### src/rtl/trap_ctrl_pkg.sv
// Shared exception/trap definitions: the except_t flag vector raised by the
// pipeline stages, cause codes, privilege levels and the trap FSM encoding.
package trap_ctrl_pkg;

  typedef struct packed {
    logic breakpoint;
    logic fetch_pagefault;
    logic fetch_access_fault;
    logic illegal_inst;
    logic fetch_misalign;
    logic ecall;
    logic store_misalign;
    logic load_misalign;
    logic store_pagefault;
    logic load_pagefault;
    logic store_access_fault;
    logic load_access_fault;
    logic mret;
    logic sret;
    logic uret;
  } except_t;

  typedef enum logic [1:0] {
    PRIV_U = 2'd0,
    PRIV_S = 2'd1,
    PRIV_M = 2'd3
  } priv_t;

  localparam logic [4:0] EXC_FETCH_MISALIGN  = 5'd0;
  localparam logic [4:0] EXC_FETCH_ACCESS    = 5'd1;
  localparam logic [4:0] EXC_ILLEGAL_INST    = 5'd2;
  localparam logic [4:0] EXC_BREAKPOINT      = 5'd3;
  localparam logic [4:0] EXC_LOAD_MISALIGN   = 5'd4;
  localparam logic [4:0] EXC_LOAD_ACCESS     = 5'd5;
  localparam logic [4:0] EXC_STORE_MISALIGN  = 5'd6;
  localparam logic [4:0] EXC_STORE_ACCESS    = 5'd7;
  localparam logic [4:0] EXC_ECALL_BASE      = 5'd8;
  localparam logic [4:0] EXC_FETCH_PAGEFAULT = 5'd12;
  localparam logic [4:0] EXC_LOAD_PAGEFAULT  = 5'd13;
  localparam logic [4:0] EXC_STORE_PAGEFAULT = 5'd15;

  localparam logic [4:0] IRQ_SSI = 5'd1;
  localparam logic [4:0] IRQ_MSI = 5'd3;
  localparam logic [4:0] IRQ_STI = 5'd5;
  localparam logic [4:0] IRQ_MTI = 5'd7;
  localparam logic [4:0] IRQ_SEI = 5'd9;
  localparam logic [4:0] IRQ_MEI = 5'd11;

  // Bit positions inside irq_pending, ordered {mei,msi,mti,sei,ssi,sti}
  localparam int IRQ_BIT_MEI = 5;
  localparam int IRQ_BIT_MSI = 4;
  localparam int IRQ_BIT_MTI = 3;
  localparam int IRQ_BIT_SEI = 2;
  localparam int IRQ_BIT_SSI = 1;
  localparam int IRQ_BIT_STI = 0;

  typedef enum logic [1:0] {
    IDLE,
    FLUSH,
    REDIRECT
  } trap_state_t;

  typedef enum logic [1:0] {
    XRET_U = 2'd0,
    XRET_S = 2'd1,
    XRET_M = 2'd3
  } xret_kind_t;

endpackage

### src/rtl/trap_ctrl_prio_enc.sv
// Combinational priority encoder: picks the winning interrupt, exception or
// xret for the committing instruction and produces its cause code.
module trap_prio_enc
  import trap_ctrl_pkg::*;
#(
  parameter int XLEN  = 32,
  parameter int IRQ_W = 6
) (
  input  except_t          exc,
  input  logic [IRQ_W-1:0] irq_pending,
  input  logic             irq_global_en,
  input  logic [1:0]       cur_priv,
  output logic             is_trap,
  output logic             is_irq,
  output logic             is_xret,
  output logic [XLEN-1:0]  cause,
  output xret_kind_t       xret_kind,
  output logic             use_tval
);

  logic [4:0] code;

  // One priority chain: interrupts, then exceptions, then xret as last resort
  always_comb begin
    is_trap   = 1'b1;
    is_irq    = 1'b0;
    is_xret   = 1'b0;
    use_tval  = 1'b0;
    code      = 5'd0;
    xret_kind = XRET_U;
    if (irq_global_en && (|irq_pending)) begin
      is_irq = 1'b1;
      if (irq_pending[IRQ_BIT_MEI])      code = IRQ_MEI;
      else if (irq_pending[IRQ_BIT_MSI]) code = IRQ_MSI;
      else if (irq_pending[IRQ_BIT_MTI]) code = IRQ_MTI;
      else if (irq_pending[IRQ_BIT_SEI]) code = IRQ_SEI;
      else if (irq_pending[IRQ_BIT_SSI]) code = IRQ_SSI;
      else                               code = IRQ_STI;
    end else if (exc.breakpoint) begin
      code = EXC_BREAKPOINT;
    end else if (exc.fetch_pagefault) begin
      code = EXC_FETCH_PAGEFAULT; use_tval = 1'b1;
    end else if (exc.fetch_access_fault) begin
      code = EXC_FETCH_ACCESS; use_tval = 1'b1;
    end else if (exc.illegal_inst) begin
      code = EXC_ILLEGAL_INST; use_tval = 1'b1;
    end else if (exc.fetch_misalign) begin
      code = EXC_FETCH_MISALIGN; use_tval = 1'b1;
    end else if (exc.ecall) begin
      code = EXC_ECALL_BASE + {3'b000, cur_priv};
    end else if (exc.store_misalign) begin
      code = EXC_STORE_MISALIGN; use_tval = 1'b1;
    end else if (exc.load_misalign) begin
      code = EXC_LOAD_MISALIGN; use_tval = 1'b1;
    end else if (exc.store_pagefault) begin
      code = EXC_STORE_PAGEFAULT; use_tval = 1'b1;
    end else if (exc.load_pagefault) begin
      code = EXC_LOAD_PAGEFAULT; use_tval = 1'b1;
    end else if (exc.store_access_fault) begin
      code = EXC_STORE_ACCESS; use_tval = 1'b1;
    end else if (exc.load_access_fault) begin
      code = EXC_LOAD_ACCESS; use_tval = 1'b1;
    end else begin
      is_trap = 1'b0;
      if (exc.mret) begin
        is_xret = 1'b1; xret_kind = XRET_M;
      end else if (exc.sret) begin
        is_xret = 1'b1; xret_kind = XRET_S;
      end else if (exc.uret) begin
        is_xret = 1'b1; xret_kind = XRET_U;
      end
    end
  end

  assign cause = {is_irq, {(XLEN-6){1'b0}}, code};

endmodule

### src/rtl/trap_ctrl.sv
// Commit-stage trap controller: captures the winning trap/xret, flushes the
// pipeline, strobes the CSR file once, then redirects fetch.
module trap_ctrl
  import trap_ctrl_pkg::*;
#(
  parameter int XLEN  = 32,
  parameter int IRQ_W = 6
) (
  input  logic             clk,
  input  logic             rst_n,
  input  logic             commit_valid,
  output logic             commit_ready,
  input  logic [XLEN-1:0]  commit_pc,
  input  except_t          commit_except,
  input  logic [XLEN-1:0]  commit_tval,
  input  logic [1:0]       cur_priv,
  input  logic [IRQ_W-1:0] irq_pending,
  input  logic             irq_global_en,
  input  logic [XLEN-1:0]  mtvec,
  input  logic [XLEN-1:0]  mepc,
  input  logic [XLEN-1:0]  sepc,
  input  logic [XLEN-1:0]  uepc,
  output logic             csr_trap_we,
  output logic [XLEN-1:0]  csr_cause,
  output logic [XLEN-1:0]  csr_epc,
  output logic [XLEN-1:0]  csr_tval,
  output logic             csr_xret_we,
  output logic [1:0]       csr_xret_kind,
  output logic             flush,
  input  logic             flush_ack,
  output logic             redirect_valid,
  output logic [XLEN-1:0]  redirect_pc,
  input  logic             redirect_ready
);

  trap_state_t     state_q, state_d;
  logic [XLEN-1:0] cause_q, cause_d;
  logic [XLEN-1:0] epc_q, epc_d;
  logic [XLEN-1:0] tval_q, tval_d;
  logic [XLEN-1:0] target_q, target_d;
  xret_kind_t      kind_q, kind_d;
  logic            xret_q, xret_d;
  logic            strobe_q, strobe_d;

  logic            is_trap, is_irq, is_xret, use_tval;
  logic [XLEN-1:0] cause;
  xret_kind_t      xret_kind;
  logic            take_event;
  logic [XLEN-1:0] trap_base, vec_off, target_now;

  trap_prio_enc #(.XLEN(XLEN), .IRQ_W(IRQ_W)) u_prio (
    .exc           (commit_except),
    .irq_pending   (irq_pending),
    .irq_global_en (irq_global_en),
    .cur_priv      (cur_priv),
    .is_trap       (is_trap),
    .is_irq        (is_irq),
    .is_xret       (is_xret),
    .cause         (cause),
    .xret_kind     (xret_kind),
    .use_tval      (use_tval)
  );

  assign take_event = (state_q == IDLE) && commit_valid && (is_trap || is_xret);
  assign trap_base  = {mtvec[XLEN-1:2], 2'b00};
  assign vec_off    = {{(XLEN-7){1'b0}}, cause[4:0], 2'b00};

  always_comb begin
    target_now = trap_base;
    if (is_xret) begin
      case (xret_kind)
        XRET_M:  target_now = mepc;
        XRET_S:  target_now = sepc;
        default: target_now = uepc;
      endcase
    end else if (is_irq && (mtvec[1:0] == 2'b01)) begin
      target_now = trap_base + vec_off;
    end
  end

  always_comb begin
    cause_d  = cause_q;
    epc_d    = epc_q;
    tval_d   = tval_q;
    target_d = target_q;
    kind_d   = kind_q;
    xret_d   = xret_q;
    if (take_event) begin
      cause_d  = cause;
      epc_d    = commit_pc;
      tval_d   = use_tval ? commit_tval : '0;
      target_d = target_now;
      kind_d   = xret_kind;
      xret_d   = is_xret;
    end
  end

  // strobe_q is high only in the first REDIRECT cycle, giving one CSR write per event
  assign strobe_d = (state_q == FLUSH) && flush_ack;

  always_comb begin
    state_d = state_q;
    case (state_q)
      IDLE:     if (take_event) state_d = FLUSH;
      FLUSH:    if (flush_ack) state_d = REDIRECT;
      REDIRECT: if (redirect_ready) state_d = IDLE;
      default:  state_d = IDLE;
    endcase
  end

  always_ff @(posedge clk or negedge rst_n) begin
    if (!rst_n) begin
      state_q  <= IDLE;
      cause_q  <= '0;
      epc_q    <= '0;
      tval_q   <= '0;
      target_q <= '0;
      kind_q   <= XRET_U;
      xret_q   <= 1'b0;
      strobe_q <= 1'b0;
    end else begin
      state_q  <= state_d;
      cause_q  <= cause_d;
      epc_q    <= epc_d;
      tval_q   <= tval_d;
      target_q <= target_d;
      kind_q   <= kind_d;
      xret_q   <= xret_d;
      strobe_q <= strobe_d;
    end
  end

  always_comb begin
    commit_ready   = (state_q == IDLE);
    flush          = (state_q == FLUSH);
    redirect_valid = (state_q == REDIRECT);
    redirect_pc    = target_q;
    csr_trap_we    = strobe_q && !xret_q;
    csr_xret_we    = strobe_q && xret_q;
    csr_cause      = cause_q;
    csr_epc        = epc_q;
    csr_tval       = tval_q;
    csr_xret_kind  = kind_q;
  end

endmodule

### config.mk
export PLATFORM = ihp-sg13g2
export DESIGN_NAME = trap_ctrl
export DESIGN_NICKNAME = d
export VERILOG_FILES = /design/src/rtl/trap_ctrl_pkg.sv /design/src/rtl/trap_ctrl_prio_enc.sv /design/src/rtl/trap_ctrl.sv
export SDC_FILE = /design/constraint.sdc
export NUM_CORES = 1
export LEC_CHECK = 0
export BUFFER_PORTS_ARGS = -buffer_cell sg13g2_buf_4
export CAP_MARGIN = 20
export CORE_MARGIN = 30
export CORE_UTILIZATION = 50
export CTS_CLUSTER_DIAMETER = 200
export DETAILED_ROUTE_END_ITERATION = 6
export PLACE_DENSITY = 0.94
export SLEW_MARGIN = 20
export SYNTH_ARGS = -nofsm -noshare
export SYNTH_HDL_FRONTEND = slang
export SYNTH_HIERARCHICAL = 1
export SYNTH_SLANG_ARGS = --single-unit
### constraint.sdc
create_clock -name clk -period 2.1 [get_ports clk]
set_clock_uncertainty 0.1 [all_clocks]
set_input_delay 0.105 -clock clk [delete_from_list [all_inputs] [get_ports clk]]
set_output_delay 0.105 -clock clk [all_outputs]
set_load 0.02 [all_outputs]
# == After elaboration in Yosys (flattened, before gate mapping) ==
# Index checks and enable logic that the tools add are counted.
# op_classes
n_mux,78
addsub,2
n_eq_ne,8
n_reduce_logical,12
# ops
op,count
32-bit 2-to-1 mux,3
5-bit 2-to-1 mux,16
32-bit one-hot mux with 2 select lines,1
1-bit 2-to-1 mux,38
2-bit 2-to-1 mux,17
32-bit by 7-bit adder with 32-bit output,1
1-bit logical AND,7
2-bit by 1-bit == test with 1-bit output (second input constant),3
3-bit 2-to-1 mux,2
2-bit by 1-bit != test with 1-bit output (second input constant),3
2-bit one-hot mux with 3 select lines,1
6-bit OR reduction,1
4-bit by 2-bit adder with 5-bit output (first input constant),1
2-bit == test (second input constant),2
3-bit AND reduction,1
2-bit zero test,1
1-bit zero test,1
1-bit logical OR,1
# totals
ff_bits,108
inputBits,221
output_inout_bits,135

# == Longest topological paths before layout ==
# logic_depth
word_depth,20
ltp_mapped,13
depth_no_buf,10

# == Modules after synthesis ==
# Netlist, hierarchy kept.
# modules_own_cells
mod,seq_area_each_um2,area_per_inst_um2,cells_per_inst,n_inst
trap_ctrl,6564.5,12536.5,711,1
trap_prio_enc,0.0,709.4,80,1

# == Worst setup path before layout ==
# OpenSTA, ideal clock, no wires.
# synth_timing
path_kind,input -> register
startpoint,input commit_except[12] (netlist bit)
endpoint,register target_q[19] (netlist: redirect_pc[19])
t_arrival_ns,1.429
setup_slack_ns,0.443
path_buffers,3
required_time_ns,1.872
setup_ns,0.128
cell_stages,12
cell_sequence,nor4_2 -> nand4_1 -> or2_2 -> nor2_2 -> o21ai_1 -> or3_1 -> buf_2 -> nor2_1 -> buf_8 -> buf_1 -> a22oi_1 -> o21ai_1
# synth_via
word_cells_on_any_way,24
# synth_rtl
item,line,text
"start, declared",trap_ctrl.sv:14,"input except_t commit_except,"
1-bit 2-to-1 mux,trap_ctrl_prio_enc.sv:43,end else if (exc.fetch_access_fault) begin
1-bit 2-to-1 mux,trap_ctrl_prio_enc.sv:41,end else if (exc.fetch_pagefault) begin
1-bit 2-to-1 mux,trap_ctrl_prio_enc.sv:39,end else if (exc.breakpoint) begin
1-bit 2-to-1 mux,trap_ctrl_prio_enc.sv:31,if (irq_global_en && (|irq_pending)) begin
via is_trap,trap_ctrl.sv:45,"logic is_trap, is_irq, is_xret, use_tval;"
1-bit logical OR,trap_ctrl.sv:64,assign take_event = (state_q == IDLE) && commit_valid && (is_trap || is_xret);
1-bit logical AND,trap_ctrl.sv:64,
"end signal, assigned",trap_ctrl.sv:126,target_q <= target_d;
"end, declared",trap_ctrl.sv:40,"logic [XLEN-1:0] target_q, target_d;"
# The timed path passes the listed nets, and every way through them passes these cells.
# A chain may end at the register's enable or synchronous reset.

# == Final worst setup path ==
# layout_timing
startpoint,input irq_pending[5]
endpoint,register target_q[22] (netlist: redirect_pc[22])
# layout_via
word_cells_on_any_way,17
# layout_rtl
item,line,text
"start, declared",trap_ctrl.sv:17,"input logic [IRQ_W-1:0] irq_pending,"
6-bit OR reduction,trap_ctrl_prio_enc.sv:31,
1-bit logical AND,trap_ctrl_prio_enc.sv:31,
1-bit 2-to-1 mux,trap_ctrl_prio_enc.sv:31,
via is_trap,trap_ctrl.sv:45,
1-bit logical OR,trap_ctrl.sv:64,
1-bit logical AND,trap_ctrl.sv:64,
# The timed path passes the listed nets, and every way through them passes these cells.

==> impl_summary.log <==
[metrics] startpoint type of the worst setup path: input port
[metrics] die extent in x: 223 um
[metrics] cell accounting for the most synthesized area: sg13g2_dfrbpq_1
[metrics] mean instance size in the synthesized netlist: 16.7 um2
[metrics] Seq. cell area: 6560 um2
[metrics] number of slew-limit violations in the final report: 0
[metrics] Routability Congestion: 0.625
[metrics] leakage power: 489 nW
[metrics] Worst IR Drop VDD: 6120 uV
[metrics] sum of negative setup slack: -0.0306 ns
[metrics] cell at the root of the clock tree: sg13g2_buf_8
[metrics] Total GRT Usage: 15.6%
[metrics] number of distinct library cells after synthesis: 37
[metrics] Final min period: 2.13 ns
[metrics] filler cell count in the final layout: 628
[metrics] initial standard-cell utilization of the core: 51.4%
[metrics] top cells by area, synth: sg13g2_dfrbpq_1, sg13g2_mux2_1, sg13g2_o21ai_1
[metrics] pins over their fanout limit: 1
[metrics] result of the run: complete, but fails checks
[metrics] sequential element share of the synthesized area: 49.6%
[metrics] cell breakdown of the critical path: buf_4 -> nor3_2 -> a22oi_1 -> buf_1 -> or2_2 -> nor2_2 -> buf_8 -> buf_8 -> buf_1 -> buf_8 -> nor2b_1 -> a21oi_1 -> a21oi_1 -> dlygate4sd3_1 -> a22oi_1 -> o21ai_1
[metrics] WL final: 63.8 mm
[metrics] total non-filler cell area in the finished layout: 22800 um2
[metrics] slowest stage delay, CP: 0.42 ns
[metrics] first-pass GRT wire length: 82.4 mm
[metrics] FF-to-FF path depth: 6
[metrics] worst hold start: irq_global_en
[metrics] portion of synthesized cell area occupied by the leading cell type: 49.6%
[metrics] drt pass-1 iters: 5
[metrics] Avg WL per Cell: 45.2 um
[metrics] sink of the worst hold path: csr_cause[31]$_DFFE_PN0P_
[metrics] CP Class: input port to flip-flop
[metrics] arrival time of data at the critical path endpoint: 2.25 ns
[metrics] worst-case clock buffer depth: 3
[metrics] grt total ovfl: 0
[metrics] multi-input combinational cell area: 5650 um2
[metrics] Synth Warn #: 4
[metrics] highest attainable clock frequency: 0.469 GHz
[metrics] I/O Pins: 356
[metrics] kind of end point of the critical path: flip-flop
[metrics] number of DRC markers in iteration 0: 1240
[metrics] pwr dens: 539 nW/um2
[metrics] register-to-register setup slack: 0.35 ns
[metrics] H-tree depth: 5
[metrics] synthesized cell area: 13200 um2
[metrics] endpoint of the worst-slack reg-to-reg timing path: redirect_pc[25]$_DFFE_PN0P_
[metrics] number of global-route vias before repair: 8982
[metrics] Critical Path Slowest Stage Cell: sg13g2_dlygate4sd3_1
[metrics] Die H: 223 um
[metrics] CP required: 2.22 ns
[metrics] RR Startpoint: state_q[0]$_DFFE_PN0P_
[metrics] initial antenna violation count: 0
[metrics] site row count: 42
[metrics] area grow syn2layout: 72.4%
[metrics] number of register bits inferred by synthesis: 134
[metrics] max-cap violation count: 0
[metrics] count of endpoints failing setup in the final report: 1
[metrics] count of vias placed by the detailed router: 9914
[metrics] overall power: 12.3 mW
[metrics] standard cell core area: 25800 um2
[metrics] Diodes inserted: 0
[metrics] Hold Crit Depth: 4
[metrics] number of routed nets with antenna violations: 0
[metrics] total number of nets in the final design: 1628
[metrics] final design utilization: 88.7%
[metrics] fin crit share: 101%
[metrics] HPWL reported at the end of detailed placement: 38.1 mm
[metrics] RSZ-0062 raised after global routing: true
[metrics] violations in the final reports: fanout limit, setup timing
[metrics] clock latency on the worst-skew pair: 0.37 ns
[metrics] max-slew headroom at the worst pin: 81.1%
[metrics] Setup WS post-layout: -0.0306 ns
[metrics] CTS tree: built
[metrics] number of sinks on the clock net: 134
[metrics] largest net degree at the start of global routing: 17
[metrics] launch point of the worst path: irq_pending[5]
[metrics] count of input and output buffers: 355
[metrics] area of placed instances: 18700 um2
[metrics] fraction of final layout cells sized beyond drive strength 1: 32.1%
[metrics] Die Area: 49600 um2
[metrics] number of tap instances: 0
[metrics] Reg clk slew, reported paths: 0.03 ns
[metrics] via/cell ratio: 7.03
[metrics] hold violation total from the final report: 0
[metrics] cell mode on critical path: sg13g2_buf_8
[metrics] actual transition at the worst max-transition pin: 0.473 ns
[metrics] Syn Inst Count: 791
[metrics] maximum fanout along the worst path: 6
[metrics] number of remaining DRC errors: 0
[metrics] Top delay family on crit path: buffers and inverters
[metrics] CTS Buf Count: 49
[metrics] number of buffers and inverters on the critical path: 7
[metrics] type of the worst min-delay path: input port to flip-flop
==> stage by stage <==
step / setup slack, ns / instances / hold WS [ns]
6_report: -0.0306 / 1411 / 0.0141
5_1_grt: -0.118 / 1411 / 0.0100
4_1_cts: 0.0923 / 1386 / 0.00569
3_5_place_dp: 0.0503 / 1190 / 0.178
3_3_place_gp: 0.173 / 1190 / 0.170
2_1_floorplan: 0.443 / 817 / 0.0991
==> worst reg2reg max path, delay by kind of cell (launching register included) <==
kind | cells | stage delay, ns
buffers and inverters | 3 | 0.82
AOI/OAI and AO/OA | 2 | 0.26
and+or+nand+nor | 1 | 0.23
DFF | 1 | 0.22
==> routing by layer <==
layer   track usage (%)  up-vias  wire, um
Metal5                0        -       226
Metal4             3.91       47     10200
Metal3             19.4     1029     22900
Metal2             42.3     4793     30500
Metal1                -     4045         -
==> layout by cell type (no fill, tap or decap), types with 5 or more instances in the layout <==
cell type / netlist / final
sg13g2_buf_4: 7 / 361
sg13g2_buf_8: 3 / 40
sg13g2_a21oi_1: 76 / 73
sg13g2_mux2_1: 73 / 73
sg13g2_xnor2_1: 24 / 24
sg13g2_nor4_2: 4 / 5
sg13g2_dlygate4sd3_1: 0 / 141
sg13g2_o21ai_1: 77 / 77
sg13g2_nor4_1: 20 / 19
sg13g2_nor2b_1: 32 / 32
sg13g2_nand4_1: 7 / 7
sg13g2_tielo: 1 / 27
sg13g2_nand3_1: 48 / 48
sg13g2_a22oi_1: 28 / 28
sg13g2_nor2_1: 43 / 43
sg13g2_nor3_1: 11 / 11
sg13g2_dfrbpq_1: 134 / 134
sg13g2_buf_2: 15 / 20
sg13g2_buf_1: 62 / 97
sg13g2_nand2b_1: 6 / 6
sg13g2_or2_1: 5 / 5
sg13g2_nand2_1: 27 / 25
sg13g2_inv_1: 56 / 62
sg13g2_buf_16: 0 / 16
==> worst max-delay path by stage <==
| stage | end | slack [ns] | cells after the start |
|---|---|---|---|
| after CTS | redirect_pc[30]$_DFFE_PN0P_ | 0.09 | 9 |
| final | redirect_pc[22]$_DFFE_PN0P_ | -0.03 | 16 |
| after floorplan | redirect_pc[19]$_DFFE_PN0P_ | 0.44 | 12 |
| after global routing | redirect_pc[22]$_DFFE_PN0P_ | -0.12 | 15 |
| after detailed placement | redirect_pc[23]$_DFFE_PN0P_ | 0.05 | 13 |
| after global placement | redirect_pc[21]$_DFFE_PN0P_ | 0.17 | 11 |
==> logic make-up (layout without fill, tap and decap cells) <==
logic type	Yosys count	count (layout)	share of synthesized area, %
AOI/OAI and AO/OA	188	188	13.5
and+or+nand+nor	225	225	15.7
xor gates and xnor gates	26	26	2.85
muxes	74	74	10.3
buffers and inverters	143	737	8.03
DFF	134	134	49.6
other	1	27	0.0548
==> area by class of cell <==
class	count	area share, %
timing repair buffer	626	37.6
sequential	134	28.7
multi-input combinational	513	24.7
clock buffer	49	6.59
inverter	56	1.33
tie	27	0.858
clock inverter	6	0.143
==> repair_timing <==
item / CTS / global route
setup buffers: 0 / 25
endpoints found under the setup margin: 0 / 15
resized for setup: 0 / 15
hold endpoints to repair: 99 / 1
hold buffers: 141 / 1
==> synth_stat cells <==
cell type,count
sg13g2_dfrbpq_1,134
sg13g2_o21ai_1,77
sg13g2_a21oi_1,76
sg13g2_mux2_1,73
sg13g2_buf_1,62
sg13g2_inv_1,56
sg13g2_nand3_1,48
sg13g2_nor2_1,43
sg13g2_nor2b_1,32
sg13g2_a22oi_1,28
sg13g2_nand2_1,27
sg13g2_xnor2_1,24
sg13g2_nor4_1,20
sg13g2_buf_2,15
sg13g2_nor3_1,11
sg13g2_buf_4,7
sg13g2_nand4_1,7
sg13g2_nand2b_1,6
sg13g2_or2_1,5
sg13g2_a21o_1,4
sg13g2_and2_1,4
sg13g2_nor4_2,4
sg13g2_and3_1,3
sg13g2_and4_1,3
sg13g2_buf_8,3
sg13g2_nand3b_1,3
sg13g2_or3_1,3
sg13g2_a221oi_1,2
sg13g2_nor2_2,2
sg13g2_xor2_1,2
sg13g2_a21oi_2,1
sg13g2_and3_2,1
sg13g2_mux4_1,1
sg13g2_nor3_2,1
sg13g2_or2_2,1
sg13g2_or4_1,1
sg13g2_tielo,1
==> power breakdown <==
group / internal [mW] / switching (mW)
registers: 4.73 / 0.473
logic: 1.88 / 1.85
clock network: 2.27 / 1.11
total: 8.88 / 3.43
==> flip-flops by register name (all words and copies together) (netlist names) <==
register       cells
state_q            2
csr_cause         32
strobe_q           1
redirect_pc       32
csr_xret_kind      2
xret_q             1
csr_epc           32
csr_tval          32
No activity file was read; power rests on OpenSTA's default activity.
